<file path="src/rtl/m_mem_bus_arbiter.sv">
// ---------------------------------------------------------------------------
// m_mem_bus_arbiter
//
// Shares a single memory port between three requesters: the page-table
// walker (PTW), the core data bus (DBUS) and the instruction fetch unit
// (IBUS). One transaction is in flight at a time. The winner of a
// round-robin arbitration has its request captured into registers and
// driven onto the memory port. Read data and a bus error flag come back
// alongside a one-cycle ack to the winner. If memory never acks, a timeout
// completes the transaction with an error.
//
// Transaction flow: IDLE (arbitrate) -> BUSY (memory request held) ->
// DONE (ack pulse) -> IDLE.
//
// Ports
//   clk_in, rst_in               clock, synchronous active-low reset
//   pw_req_i, pw_addr_i          PTW read request and address
//   db_ld_req_i, db_st_req_i     DBUS load / store requests
//   db_addr_i, db_wdata_i,
//   db_byte_en_i                 DBUS address, store data, byte enables
//   ib_req_i, ib_addr_i          IBUS fetch request and address
//   pw_ack_o, db_ack_o, ib_ack_o one-cycle completion pulse per requester
//   rdata_o, err_o               read data and bus error, valid with an ack
//   grant_o                      current owner: 0=PTW 1=DBUS 2=IBUS 3=none
//   mem_addr_o, mem_wdata_o,
//   mem_byte_en_o                memory address, write data, byte enables
//   mem_ld_req_o, mem_st_req_o   memory read / write request
//   mem_rdata_i, mem_ack_i       memory read data and completion
//
// Every output comes straight from a register, so nothing on the memory
// port depends combinationally on the requester inputs.
// ---------------------------------------------------------------------------
module m_mem_bus_arbiter #(
  parameter int AW      = 32,
  parameter int DW      = 32,
  parameter int TIMEOUT = 255
) (
  input  logic              clk_in,
  input  logic              rst_in,

  input  logic              pw_req_i,
  input  logic [AW-1:0]     pw_addr_i,

  input  logic              db_ld_req_i,
  input  logic              db_st_req_i,
  input  logic [AW-1:0]     db_addr_i,
  input  logic [DW-1:0]     db_wdata_i,
  input  logic [DW/8-1:0]   db_byte_en_i,

  input  logic              ib_req_i,
  input  logic [AW-1:0]     ib_addr_i,

  output logic              pw_ack_o,
  output logic              db_ack_o,
  output logic              ib_ack_o,
  output logic [DW-1:0]     rdata_o,
  output logic              err_o,
  output logic [1:0]        grant_o,

  output logic [AW-1:0]     mem_addr_o,
  output logic [DW-1:0]     mem_wdata_o,
  output logic [DW/8-1:0]   mem_byte_en_o,
  output logic              mem_ld_req_o,
  output logic              mem_st_req_o,
  input  logic [DW-1:0]     mem_rdata_i,
  input  logic              mem_ack_i
);

  localparam int BW = DW / 8;

  localparam logic [1:0] ST_IDLE = 2'd0;
  localparam logic [1:0] ST_BUSY = 2'd1;
  localparam logic [1:0] ST_DONE = 2'd2;

  localparam logic [1:0] GNT_PTW  = 2'd0;
  localparam logic [1:0] GNT_DB   = 2'd1;
  localparam logic [1:0] GNT_IB   = 2'd2;
  localparam logic [1:0] GNT_NONE = 2'd3;

  // The counter only has to reach TIMEOUT-1: the BUSY cycle in which it
  // sits at that value is the last one, so BUSY lasts exactly TIMEOUT cycles.
  localparam int              CW       = (TIMEOUT > 1) ? $clog2(TIMEOUT) : 1;
  localparam logic [CW-1:0]   CNT_LAST = CW'((TIMEOUT > 0) ? TIMEOUT - 1 : 0);
  localparam bit              TO_EN    = (TIMEOUT > 0);

  logic [1:0]      r_state;
  logic [1:0]      r_last;
  logic [1:0]      r_grant;
  logic [CW-1:0]   r_cnt;

  logic [AW-1:0]   r_mem_addr;
  logic [DW-1:0]   r_mem_wdata;
  logic [BW-1:0]   r_mem_be;
  logic            r_mem_ld;
  logic            r_mem_st;

  logic            r_pw_ack;
  logic            r_db_ack;
  logic            r_ib_ack;
  logic [DW-1:0]   r_rdata;
  logic            r_err;

  logic            w_db_req;
  logic [1:0]      w_winner;
  logic            w_valid;
  logic [AW-1:0]   w_sel_addr;
  logic [DW-1:0]   w_sel_wdata;
  logic [BW-1:0]   w_sel_be;
  logic            w_sel_st;
  logic            w_busy_ok;
  logic            w_busy_to;

  assign w_db_req = db_ld_req_i | db_st_req_i;

  // Round-robin pick: search starts just after the previous winner in the
  // ring PTW -> DBUS -> IBUS -> PTW, so the previous winner is the last one
  // considered. Reset leaves r_last at IBUS, which puts PTW first.
  always_comb begin
    w_winner = GNT_NONE;
    case (r_last)
      GNT_PTW: begin
        if (w_db_req)      w_winner = GNT_DB;
        else if (ib_req_i) w_winner = GNT_IB;
        else if (pw_req_i) w_winner = GNT_PTW;
      end
      GNT_DB: begin
        if (ib_req_i)      w_winner = GNT_IB;
        else if (pw_req_i) w_winner = GNT_PTW;
        else if (w_db_req) w_winner = GNT_DB;
      end
      default: begin
        if (pw_req_i)      w_winner = GNT_PTW;
        else if (w_db_req) w_winner = GNT_DB;
        else if (ib_req_i) w_winner = GNT_IB;
      end
    endcase
  end

  assign w_valid = (w_winner != GNT_NONE);

  // Request fields of the winner. Reads always present all-ones byte
  // enables and zero write data. A DBUS request with load and store both
  // set is taken as a store.
  always_comb begin
    w_sel_addr  = '0;
    w_sel_wdata = '0;
    w_sel_be    = '0;
    w_sel_st    = 1'b0;
    case (w_winner)
      GNT_PTW: begin
        w_sel_addr = pw_addr_i;
        w_sel_be   = '1;
      end
      GNT_DB: begin
        w_sel_addr = db_addr_i;
        w_sel_st   = db_st_req_i;
        if (db_st_req_i) begin
          w_sel_wdata = db_wdata_i;
          w_sel_be    = db_byte_en_i;
        end else begin
          w_sel_be    = '1;
        end
      end
      GNT_IB: begin
        w_sel_addr = ib_addr_i;
        w_sel_be   = '1;
      end
      default: begin
        w_sel_addr = '0;
      end
    endcase
  end

  // A BUSY cycle ends either with a memory ack or, when the timeout is
  // enabled, after the counter has spent its last cycle. An ack arriving in
  // that same last cycle still counts as a normal completion.
  assign w_busy_ok = mem_ack_i;
  assign w_busy_to = TO_EN && !mem_ack_i && (r_cnt == CNT_LAST);

  // Main FSM and all output registers. Reset abandons any transaction in
  // flight without an ack and drops the memory request on the next cycle.
  always_ff @(posedge clk_in) begin
    if (!rst_in) begin
      r_state     <= ST_IDLE;
      r_last      <= GNT_IB;
      r_grant     <= GNT_NONE;
      r_cnt       <= '0;
      r_mem_addr  <= '0;
      r_mem_wdata <= '0;
      r_mem_be    <= '0;
      r_mem_ld    <= 1'b0;
      r_mem_st    <= 1'b0;
      r_pw_ack    <= 1'b0;
      r_db_ack    <= 1'b0;
      r_ib_ack    <= 1'b0;
      r_rdata     <= '0;
      r_err       <= 1'b0;
    end else begin
      case (r_state)
        ST_IDLE: begin
          if (w_valid) begin
            r_mem_addr  <= w_sel_addr;
            r_mem_wdata <= w_sel_wdata;
            r_mem_be    <= w_sel_be;
            r_mem_ld    <= !w_sel_st;
            r_mem_st    <= w_sel_st;
            r_last      <= w_winner;
            r_grant     <= w_winner;
            r_cnt       <= '0;
            r_state     <= ST_BUSY;
          end
        end

        ST_BUSY: begin
          if (w_busy_ok || w_busy_to) begin
            r_rdata  <= w_busy_ok ? mem_rdata_i : '0;
            r_err    <= !w_busy_ok;
            r_mem_ld <= 1'b0;
            r_mem_st <= 1'b0;
            r_pw_ack <= (r_grant == GNT_PTW);
            r_db_ack <= (r_grant == GNT_DB);
            r_ib_ack <= (r_grant == GNT_IB);
            r_state  <= ST_DONE;
          end else begin
            r_cnt <= r_cnt + CW'(1);
          end
        end

        ST_DONE: begin
          r_pw_ack <= 1'b0;
          r_db_ack <= 1'b0;
          r_ib_ack <= 1'b0;
          r_grant  <= GNT_NONE;
          r_state  <= ST_IDLE;
        end

        default: begin
          r_state <= ST_IDLE;
        end
      endcase
    end
  end

  assign pw_ack_o      = r_pw_ack;
  assign db_ack_o      = r_db_ack;
  assign ib_ack_o      = r_ib_ack;
  assign rdata_o       = r_rdata;
  assign err_o         = r_err;
  assign grant_o       = r_grant;
  assign mem_addr_o    = r_mem_addr;
  assign mem_wdata_o   = r_mem_wdata;
  assign mem_byte_en_o = r_mem_be;
  assign mem_ld_req_o  = r_mem_ld;
  assign mem_st_req_o  = r_mem_st;

endmodule
</file>
<file path="config.mk">
export PLATFORM = asap7
export DESIGN_NAME = m_mem_bus_arbiter
export DESIGN_NICKNAME = d
export VERILOG_FILES = /design/src/rtl/m_mem_bus_arbiter.sv
export SDC_FILE = /design/constraint.sdc
export NUM_CORES = 1
export LEC_CHECK = 0
export ABC_AREA = 1
export CAP_MARGIN = 20
export CORE_MARGIN = 1
export CORE_UTILIZATION = 58
export CORNER = TC
export CTS_BUF_LIST = BUFx8_ASAP7_75t_R BUFx16f_ASAP7_75t_R
export CTS_CLUSTER_DIAMETER = 25
export CTS_CLUSTER_SIZE = 12
export DETAILED_ROUTE_END_ITERATION = 10
export DONT_BUFFER_PORTS = 1
export PLACE_DENSITY = 0.76
export SLEW_MARGIN = 25
export SYNTH_ARGS = -nofsm -noshare
export SYNTH_HDL_FRONTEND = slang
export SYNTH_SLANG_ARGS = --single-unit
</file>
<file path="constraint.sdc">
# times in ps, capacitances in fF
create_clock -name clk_in -period 240 [get_ports clk_in]
set_input_delay 12 -clock clk_in [delete_from_list [all_inputs] [get_ports clk_in]]
set_output_delay 12 -clock clk_in [all_outputs]
set_load 1 [all_outputs]
</file>
==> reports/metrics.cfg, run 1 <==
[worst_setup_path]
critical-path-slowest-cell=DFFHQNx1
cp-start-kind=flip-flop
rr_startpoint=r_last[1]
cp-end-kind=flip-flop
r2r-end=mem_addr_o[15]
crit_path_cell_trace=BUFx3, NAND2x2, NAND2x1, OAI21x1, BUFx6f, NOR2x2, BUFx6f, AOI21x1, AOI21x1
critPathBufInv=3
r2r_slack_ps=-27
worstPathMaxFanout=7
crit_type=reg2reg
worstPathArrival_ps=333
r2r_cells=9
crit_family=buffers and inverters
max_stage_delay_ps=61
critPathRequiredTime_ps=305

[placement]
place_congestion=0.577
portBuffers=0
dp_hpwl_mm=1.71

[clock_tree]
cts_tree=done
clock_latency_ps=79
cts_sinks=120
cts_max_level=4
cts_max_path_buffers=2
path_clk_slew_ps=13
cts_inserted_buffers=17
root_buffer=BUFx8

[worst_hold_path]
hold_class=in2reg
min_to=mem_ld_req_o
hold_start=rst_in
min_delay_path_depth=2

[synthesis]
synth_commonest_cells=INVx1, NAND2x1, DFFHQNx1
syn_nets=1031
post-synth-top-count-cell=INVx1
synth_area_um2=101
synthCells=860
synth.largest_area_cell=DFFHQNx1
yosys_warnings=1
synthArstFlopShare_pct=0
ys_types=26
ys_seq_elements=120
synthFlopType=DFFHQNx1
syn_avg_cell_area_um2=0.117
ys_seq_area_share_pct=34.7
synth.top_cell.area_share_pct=34.7
synth_area_leaders=DFFHQNx1, AOI21x1, NAND2x1, NOR3x1, INVx1

[cells_and_area]
area_delta_synth_final_pct=51.4
multi_input_area_um2=55.0
ff_latch_area_um2=35.0
final_util_pct=89.8
fin_nets=1524
drive_above_1_share_pct=44.0
antenna_cells=0
nFillCells=513

[power_and_ir_drop]
power.share.clock_pct=42.2
power.leakage_nw=133
power.internal_w=0.00150
power_density_nw_per_um2=14300
switchingPower_w=0.000682
p_sw_share_pct=31.3
pwr-share-seq_pct=31.6
p_comb_share_pct=26.2
worst_ir_drop_vdd_mv=5.97

[sta]
hold_ws_ps=-55.9
fin_crit_sh_pct=111
max_slew_margin_pct=60.1
tns_ps=-1184
max_freq_ghz=3.74
finClkSkew_ps=7.80
rsz0062_at_grt=true
fin_ws_ps=-27.4
finalCriticalPeriod_ps=267
setup_viol=70
slew_violations=0
hold_viol_final=92
worst_slew_pin_slew_ps=128

[status]
violations=hold timing, setup timing
status=finished with violations

[floorplanning]
start_util_pct=59.3
die_h_um=15.2
coreArea_um2=170
fp-row-count=48
die_area_um2=231
die_width_um=15.2
ios=279

[global_routing]
track_usage_pct=13.4
grt_start_max_net_pins=39
grt_pass1_wl_mm=3.93
grt_pass1_vias=8018
grt_overflow=0

[route]
drt_iter0_drc=134
wirelength_mm=3.44
drcViolationCount=0
antenna_left=0
via_per_inst=6.66
vias=9730
wire_per_inst_um=2.35
drtPass1Iterations=4

[flow_run]
maxCapViolations=0

## worst register-to-register path: cells and delay by family, from the launching register on
kind | cells | stage delay, ps
AND/OR/NAND/NOR | 3 | 49
AO/OA/AOI/OAI | 3 | 59
buffers and inverters | 3 | 89
flip-flops | 1 | 61
## power groups by stage
stage / Sequential, W / Combinational (W) / Clock (W)
global route: 0.000689 / 0.000591 / 0.000944
CTS: 0.000686 / 0.000470 / 0.000918
detailed placement: 0.000702 / 0.000392 / 0
finish: 0.000689 / 0.000573 / 0.000920
global placement: 0.000701 / 0.000385 / 0
floorplan: 0.000700 / 0.000339 / 0
## worst max path at each step
stage                          start          endpoint  slack [ps]  cells past startpoint
after floorplan             r_cnt[0]       rdata_o[10]          -9                      8
after global placement    r_state[0]  mem_byte_en_o[0]          -2                      6
after detailed placement   r_last[1]     mem_addr_o[9]         -10                      9
after CTS                  r_last[1]     mem_addr_o[2]          -4                      9
after global routing       r_last[1]    mem_addr_o[15]         -31                      9
final                      r_last[1]    mem_addr_o[15]         -27                      9
## layout by cell type (no fill, tap or decap), types with 2 or more instances in the layout
cell / netlist / routed
INVx2: 2 / 7
NOR2x2: 3 / 7
AOI21x1: 109 / 109
AOI221x1: 4 / 4
BUFx3: 13 / 39
NOR2x1: 53 / 49
AND3x1: 4 / 4
INVx5: 0 / 2
BUFx12f: 0 / 4
INVx6: 0 / 3
DFFHQNx1: 120 / 120
BUFx2: 22 / 449
BUFx10: 0 / 4
OAI22x1: 8 / 8
NAND2x2: 3 / 6
INVx1: 218 / 213
BUFx16f: 0 / 20
NAND2x1: 123 / 120
OR3x1: 7 / 7
AND2x2: 6 / 5
NOR3x1: 64 / 44
CKINVDCx5p33: 0 / 2
BUFx6f: 6 / 21
INVx3: 0 / 4
NOR3x2: 0 / 20
AO21x1: 50 / 49
OAI21x1: 34 / 34
## per-layer routing
layer	up-vias	global-route usage, %	wire, µm
M1	3596	-	-
M2	5013	25.5	986
M3	903	26.8	1740
M4	218	6.47	486
M5	0	6.86	229
M6	0	0	0
M7	-	0	0
## cell families (layout without fill, tap and decap cells)
logic type             count (synthesis)  after routing  share of synthesized area (%)
buffers and inverters                267            773                           13.8
and+or+nand+nor                      265            265                           28.2
DFF                                  120            120                           34.7
AOI/OAI and AO/OA                    208            208                           23.3
## through the flow
step / setup slack [ps] / instances / instance area [µm²] / total power (W) / hold slack [ps]
floorplan: -9.47 / 860 / 104 / 0.00104 / 16.6
global placement: -1.88 / 967 / 109 / 0.00109 / 15.3
CTS: -3.94 / 1210 / 133 / 0.00207 / -58.3
global route: -31.4 / 1462 / 153 / 0.00222 / -61.2
detailed placement: -10.1 / 967 / 109 / 0.00109 / 15.6
finish: -27.4 / 1462 / 153 / 0.00218 / -55.9
## registers in the layout, summed over array words and instances, names as in the netlist
register / cells
mem_addr_o: 32
mem_wdata_o: 32
rdata_o: 32
r_cnt: 8
mem_byte_en_o: 4
grant_o: 2
r_last: 2
r_state: 2
db_ack_o: 1
err_o: 1
ib_ack_o: 1
mem_ld_req_o: 1
mem_st_req_o: 1
pw_ack_o: 1
## cell type report
| type | count | share of cell area (%) |
|---|---|---|
| Multi-Input combinational cell | 473 | 36.0 |
| Sequential cell | 120 | 22.9 |
| Clock inverter | 12 | 1.19 |
| Timing Repair Buffer | 521 | 27.5 |
| Clock buffer | 20 | 4.11 |
| Inverter | 220 | 6.38 |
| Tap cell | 96 | 1.83 |
## what timing repair did
action | CTS | global route
gates cloned | 4 | 1
hold buffers | 203 | 245
resized for setup | 15 | 13
endpoints found under the setup margin | 66 | 104
hold endpoints to repair | 119 | 104
setup buffers | 5 | 6
pin swaps | 24 | 45
Power figures use the tool's default switching activity.
==> inputs of run 2 (changes only) <==
- CORE_UTILIZATION: 58 -> 64
- PLACE_DENSITY: 0.76 -> 0.79
- clock period: 240 -> 290 ps (I/O delays scaled with it)
==> run 2 against run 1 <==
Net effect:
- the flow finishes with violations (hold timing)
- clock power down 16%
- final area shrank 7.4%
- register-to-register slack gained 28 ps
- sequential power decreased by 17%
- count of clock-buffer cells in the layout grew 3
- worst hold slack improved by 21 ps
- fmax is 7.5% lower
- sequential share of layout area is 1.8 points higher
- die area fell by 8.2%
- clock skew grew 5.0 ps
- first-iteration DRC count grew 99%
- global-route usage up 0.33 points
- largest cell class unchanged
- largest power group unchanged
- highest routed layer is now M6
==> reports/metrics.cfg, run 2 (same netlist as run 1, synthesis figures left out) <==
[cells_and_area]
final_cell_mix=BUFx2, INVx1, NAND2x1  ; was BUFx2, INVx1, NAND2x1, DFFHQNx1, AOI21x1
final_common_cell=BUFx2  ; unchanged
area_delta_synth_final_pct=40.2  ; was 51.4%
fin_area_um2=141  ; was 153 µm²
antenna_cells=0  ; unchanged
drive_above_1_share_pct=38.9  ; was 44.0%
final_util_pct=91.3  ; was 89.8%
fin_nets=1460  ; was 1,524

[power_and_ir_drop]
power.leakage_nw=123  ; was 133 nW
power_density_nw_per_um2=12400  ; was 14,300 nW/µm²
switchingPower_w=0.000524  ; was 0.000682 W
p_sw_share_pct=29.9  ; was 31.3%
power.internal_w=0.00123  ; was 0.00150 W
worst_ir_drop_vdd_mv=6.16  ; was 5.97 mV
p_comb_share_pct=23.2  ; was 26.2%
pwr-share-seq_pct=32.6  ; was 31.6%
power.share.clock_pct=44.1  ; was 42.2%

[worst_setup_path]
crit_type=reg2reg  ; unchanged
worstPathArrival_ps=350  ; was 333 ps
cp-start-kind=flip-flop  ; unchanged
startpoint=r_cnt[2]  ; was r_last[1]
cp-end-kind=flip-flop  ; unchanged
worstPathMaxFanout=21  ; was 7
r2r-end=rdata_o[27]  ; was mem_addr_o[15]
critPathRequiredTime_ps=351  ; was 305 ps
crit_end=rdata_o[27]  ; was mem_addr_o[15]
r2r_slack_ps=0.8  ; was -27 ps
r2r_cells=8  ; was 9
rr_startpoint=r_cnt[2]  ; was r_last[1]

[placement]
placed_area_um2=102  ; was 109 µm²
dp_hpwl_mm=1.59  ; was 1.71 mm
place_congestion=0.573  ; was 0.577
portBuffers=0  ; unchanged

[global_routing]
grt_pass1_vias=7960  ; was 8,018
grt_start_max_net_pins=43  ; was 39
track_usage_pct=13.7  ; was 13.4%
grt_pass1_wl_mm=3.73  ; was 3.93 mm
grt_overflow=0  ; unchanged

[status]
status=finished with violations  ; unchanged
violations=hold timing  ; was hold timing, setup timing

[floorplanning]
die_h_um=14.6  ; was 15.2 µm
die_width_um=14.6  ; was 15.2 µm
start_util_pct=65.1  ; was 59.3%
coreArea_um2=155  ; was 170 µm²
ios=279  ; unchanged
fp-row-count=46  ; was 48
die_area_um2=212  ; was 231 µm²

[clock_tree]
root_buffer=BUFx8  ; unchanged
cts_max_level=4  ; unchanged
cts_max_path_buffers=2  ; unchanged
cts_tree=done  ; unchanged
clock_latency_ps=82  ; was 79 ps
cts_sinks=120  ; unchanged
cts_inserted_buffers=17  ; unchanged
path_clk_slew_ps=14  ; was 13 ps

[route]
wirelength_mm=3.12  ; was 3.44 mm
drcViolationCount=0  ; unchanged
wl_m4_um=462  ; was 486 µm
vias=9431  ; was 9,730
antenna_left=0  ; unchanged
wl_m3_mm=1.61  ; was 1.74 mm
m2_length_um=855  ; was 986 µm
drtPass1Iterations=6  ; was 4
wire_per_inst_um=2.24  ; was 2.35 µm
drt_iter0_drc=267  ; was 134
via_per_inst=6.77  ; was 6.66

[sta]
max_slew_margin_pct=59.9  ; was 60.1%
worst_slew_pin_slew_ps=128  ; about the same
finalCriticalPeriod_ps=289  ; was 267 ps
fin_crit_sh_pct=99.7  ; was 111%
hold_ws_ps=-34.9  ; was -55.9 ps
max_freq_ghz=3.46  ; was 3.74 GHz
slew_violations=0  ; unchanged
hold_viol_final=37  ; was 92
setup_viol=0  ; was 70
finClkSkew_ps=12.8  ; was 7.80 ps

[flow_run]
maxCapViolations=0  ; unchanged

[worst_hold_path]
hold_class=in2reg  ; unchanged

-- run 2: changes by cell type in the layout (fill, tap and decap cells not counted), sizes merged --
cell,before,now
BUF,541,480
CKINVDC,3,0
-- run 2: per-layer routing --
| layer | up-vias | track usage [%] | share of wire [%] |
|---|---|---|---|
| M7 | - | 0 | 0 |
| M6 | 0 | 0 | 0.064 |
| M5 | 5 | 5.99 | 6.2 |
| M4 | 219 | 7.19 | 15 |
| M3 | 904 | 27.6 | 51 |
| M2 | 4817 | 26.4 | 27 |
| M1 | 3486 | - | - |
-- run 2: cell type report --
cell class              count  area [µm²]
well taps                  92        2.68
repair buffers            457        34.4
inverters                 220        9.68
clock inverters             9       0.875
clock buffers              23        6.79
flip-flops and latches    120        35.0
fillers                   398        13.5
multi-input cells         473        51.9
-- run 2: worst min path at each step --
stage / start / to / depth (start not counted)
after floorplan: db_wdata_i[11] / mem_wdata_o[11] / 2
after global placement: rst_in / r_cnt[4] / 2
after detailed placement: rst_in / r_cnt[4] / 2
after CTS: pw_addr_i[21] / mem_addr_o[21] / 2
after global routing: db_addr_i[26] / mem_addr_o[26] / 4
final: db_addr_i[26] / mem_addr_o[26] / 4
-- run 2: per-stage QoR --
stage	power (W)	hold slack (ps)	TNS [ps]	std cells	worst slack (ps)
6_report	0.00175	-34.9	0	1394	0.845
5_1_grt	0.00178	-36.7	-24.6	1394	-6.44
4_1_cts	0.00167	-55.2	0	1158	11.5
3_5_place_dp	0.000865	18.2	0	932	25.4
3_3_place_gp	0.000859	17.8	0	932	31.2
2_1_floorplan	0.000841	19.1	0	860	31.0
-- run 2: power groups by stage --
| stage | Clock (W) | Combinational [W] | Sequential (W) |
|---|---|---|---|
| 3_3_place_gp | 0 | 0.000278 | 0.000580 |
| 5_1_grt | 0.000788 | 0.000421 | 0.000572 |
| 3_5_place_dp | 0 | 0.000284 | 0.000581 |
| 6_report | 0.000773 | 0.000407 | 0.000571 |
| 2_1_floorplan | 0 | 0.000262 | 0.000579 |
| 4_1_cts | 0.000771 | 0.000334 | 0.000569 |
-- run 2: repair_timing --
action / 4_1_cts / 5_1_grt
resized for setup: 0 / 2
setup buffers: 0 / 3
endpoints found under the hold margin: 115 / 100
hold buffers: 194 / 233
endpoints found under the setup margin: 0 / 13
-- run 2: critical path: stages (launching register included) --
cell      delay (ps)
DFFHQNx1          65
NOR2x1            29
NAND2x1           23
OAI21x1           22
NAND2x2           30
BUFx10            40
NAND2x1           17
AOI21x1           15
BUFx2             23
==> inputs of run 3 (changes only) <==
- clock period: 290 -> 310 ps (I/O delays scaled with it)
==> run 3 against run 2 <==
Net effect:
- the run ends with hold timing, setup timing unresolved
- wire length increased by 4.6%
- critical path depth down 2
- die area unchanged
- cell count fell by 0.29%
- via count increased by 0.93%
- largest power group unchanged
- first-iteration DRC count shrank 39%
- critical path type unchanged
- largest cell class unchanged
- total power down 3.5%
==> reports/metrics.cfg, run 3 (same netlist as run 1, synthesis figures left out) <==
[status]
status=finished with violations  ; unchanged
violations=hold timing, setup timing  ; was hold timing

[sta]
fin_crit_sh_pct=101  ; was 99.7%
fin_ws_ps=-4.13  ; was 0.845 ps
slew_violations=0  ; unchanged
worst_slew_pin_slew_ps=148  ; was 128 ps
max_slew_margin_pct=53.6  ; was 59.9%
max_freq_ghz=3.18  ; was 3.46 GHz
setup_viol=5  ; was 0
finalCriticalPeriod_ps=314  ; was 289 ps
hold_viol_final=37  ; unchanged
hold_ws_ps=-32.2  ; was -34.9 ps
finClkSkew_ps=5.80  ; was 12.8 ps

[placement]
place_inst=925  ; was 932
dp_hpwl_mm=1.58  ; was 1.59 mm
place_congestion=0.571  ; was 0.573
placed_area_um2=102  ; about the same
portBuffers=0  ; unchanged

[route]
drcViolationCount=0  ; unchanged
via_per_inst=6.85  ; was 6.77
wire_per_inst_um=2.35  ; was 2.24 µm
antenna_left=0  ; unchanged
drtPass1Iterations=4  ; was 6
drt_iter0_drc=162  ; was 267
wirelength_mm=3.26  ; was 3.12 mm
vias=9519  ; was 9,431
wl_m4_um=455  ; was 462 µm
m2_length_um=897  ; was 855 µm
wl_m3_mm=1.68  ; was 1.61 mm

[power_and_ir_drop]
worst_ir_drop_vdd_mv=4.81  ; was 6.16 mV
power.total_w=0.00169  ; was 0.00175 W
power_density_nw_per_um2=11900  ; was 12,400 nW/µm²
power.leakage_nw=124  ; was 123 nW

[global_routing]
grt.m2_usage_pct=26.0  ; was 26.4%
use_m3_pct=27.6  ; about the same
grt_pass1_vias=7885  ; was 7,960
grt_overflow=0  ; unchanged
grt_start_max_net_pins=67  ; was 43
grt_use_m4_pct=7.25  ; was 7.19%
busiest_layer=M3  ; unchanged
track_usage_pct=13.6  ; was 13.7%
grt_pass1_wl_mm=3.68  ; was 3.73 mm

[cells_and_area]
area_delta_synth_final_pct=40.4  ; was 40.2%
fin_area_um2=142  ; was 141 µm²
final_cell_mix=BUFx2, INVx1, NAND2x1  ; unchanged
fin_nets=1456  ; was 1,460
stdcell_count=1390  ; was 1,394
drive_above_1_share_pct=38.8  ; was 38.9%
antenna_cells=0  ; unchanged
final_common_cell=BUFx2  ; unchanged

[floorplanning]
fp-row-count=46  ; unchanged
ios=279  ; unchanged
die_width_um=14.6  ; unchanged
die_h_um=14.6  ; unchanged
start_util_pct=65.1  ; unchanged
coreArea_um2=155  ; unchanged
die_area_um2=212  ; unchanged

[clock_tree]
cts_max_path_buffers=2  ; unchanged
path_clk_slew_ps=12  ; was 14 ps
cts_tree=done  ; unchanged
cts_inserted_buffers=17  ; unchanged
cts_max_level=4  ; unchanged
cts_sinks=120  ; unchanged
root_buffer=BUFx8  ; unchanged
clock_latency_ps=77  ; was 82 ps

[worst_setup_path]
critPathRequiredTime_ps=374  ; was 351 ps
worstPathMaxFanout=66  ; was 21
crit_type=reg2reg  ; unchanged
worstPathArrival_ps=378  ; was 350 ps
cp-start-kind=flip-flop  ; unchanged
cp-end-kind=flip-flop  ; unchanged

[flow_run]
maxCapViolations=0  ; unchanged

[worst_hold_path]
hold_class=in2reg  ; unchanged

[run 3: cell type report]
| class | count | area [µm²] |
|---|---|---|
| Tap cell | 92 | 2.68 |
| Sequential cell | 120 | 35.0 |
| Inverter | 220 | 9.70 |
| Timing Repair Buffer | 453 | 34.2 |
| Clock buffer | 26 | 7.61 |
| Multi-Input combinational cell | 473 | 51.9 |
| Clock inverter | 6 | 0.437 |
| Fill cell | 457 | 13.4 |
[run 3: per-stage QoR]
stage	TNS [ps]	hold WS, ps	worst slack [ps]	utilization [%]
floorplan	0	20.1	51.0	-
global placement	0	19.5	35.5	65.6
detailed placement	0	20.9	29.5	65.6
CTS	0	-54.0	12.4	79.9
global route	-11.0	-32.9	-3.35	91.4
finish	-10.9	-32.2	-4.13	91.4
[run 3: final timing paths]
path / from / end / cells past startpoint / slack (ps)
worst max register to register: r_state[1] / mem_byte_en_o[3] / 6 / -4
worst max-delay path: r_state[1] / mem_byte_en_o[3] / 6 / -4
worst min register to register: r_cnt[3] / r_cnt[3] / 1 / 55
worst min-delay path: ib_addr_i[16] / mem_addr_o[16] / 4 / -32
[run 3: report_power, final]
| part | switching (W) | total [W] | internal, W | leakage (nW) |
|---|---|---|---|---|
| Combinational | 0.000230 | 0.000397 | 0.000167 | 85.0 |
| Sequential | 0.0000214 | 0.000535 | 0.000514 | 26.8 |
| Clock | 0.000236 | 0.000757 | 0.000522 | 12.4 |
[run 3: critical path, cell delays in order (launching register included)]
cell      delay [ps]
DFFHQNx2          73
NAND2x1           17
AO21x2            31
BUFx12f           33
NOR2x1            57
AOI221x1          28
BUFx2             27
[run 3: timing repair]
| action | CTS | global route |
|---|---|---|
| setup buffers | 0 | 8 |
| gates resized for setup | 0 | 3 |
| endpoints found under the setup margin | 0 | 18 |
| hold buffers | 192 | 233 |
| endpoints found under the hold margin | 115 | 107 |
[run 3: layer usage]
layer	share of wire, %	vias to the layer above
M7	0	-
M6	0	0
M5	7.2	0
M4	14	235
M3	51	904
M2	27	4902
M1	-	3478
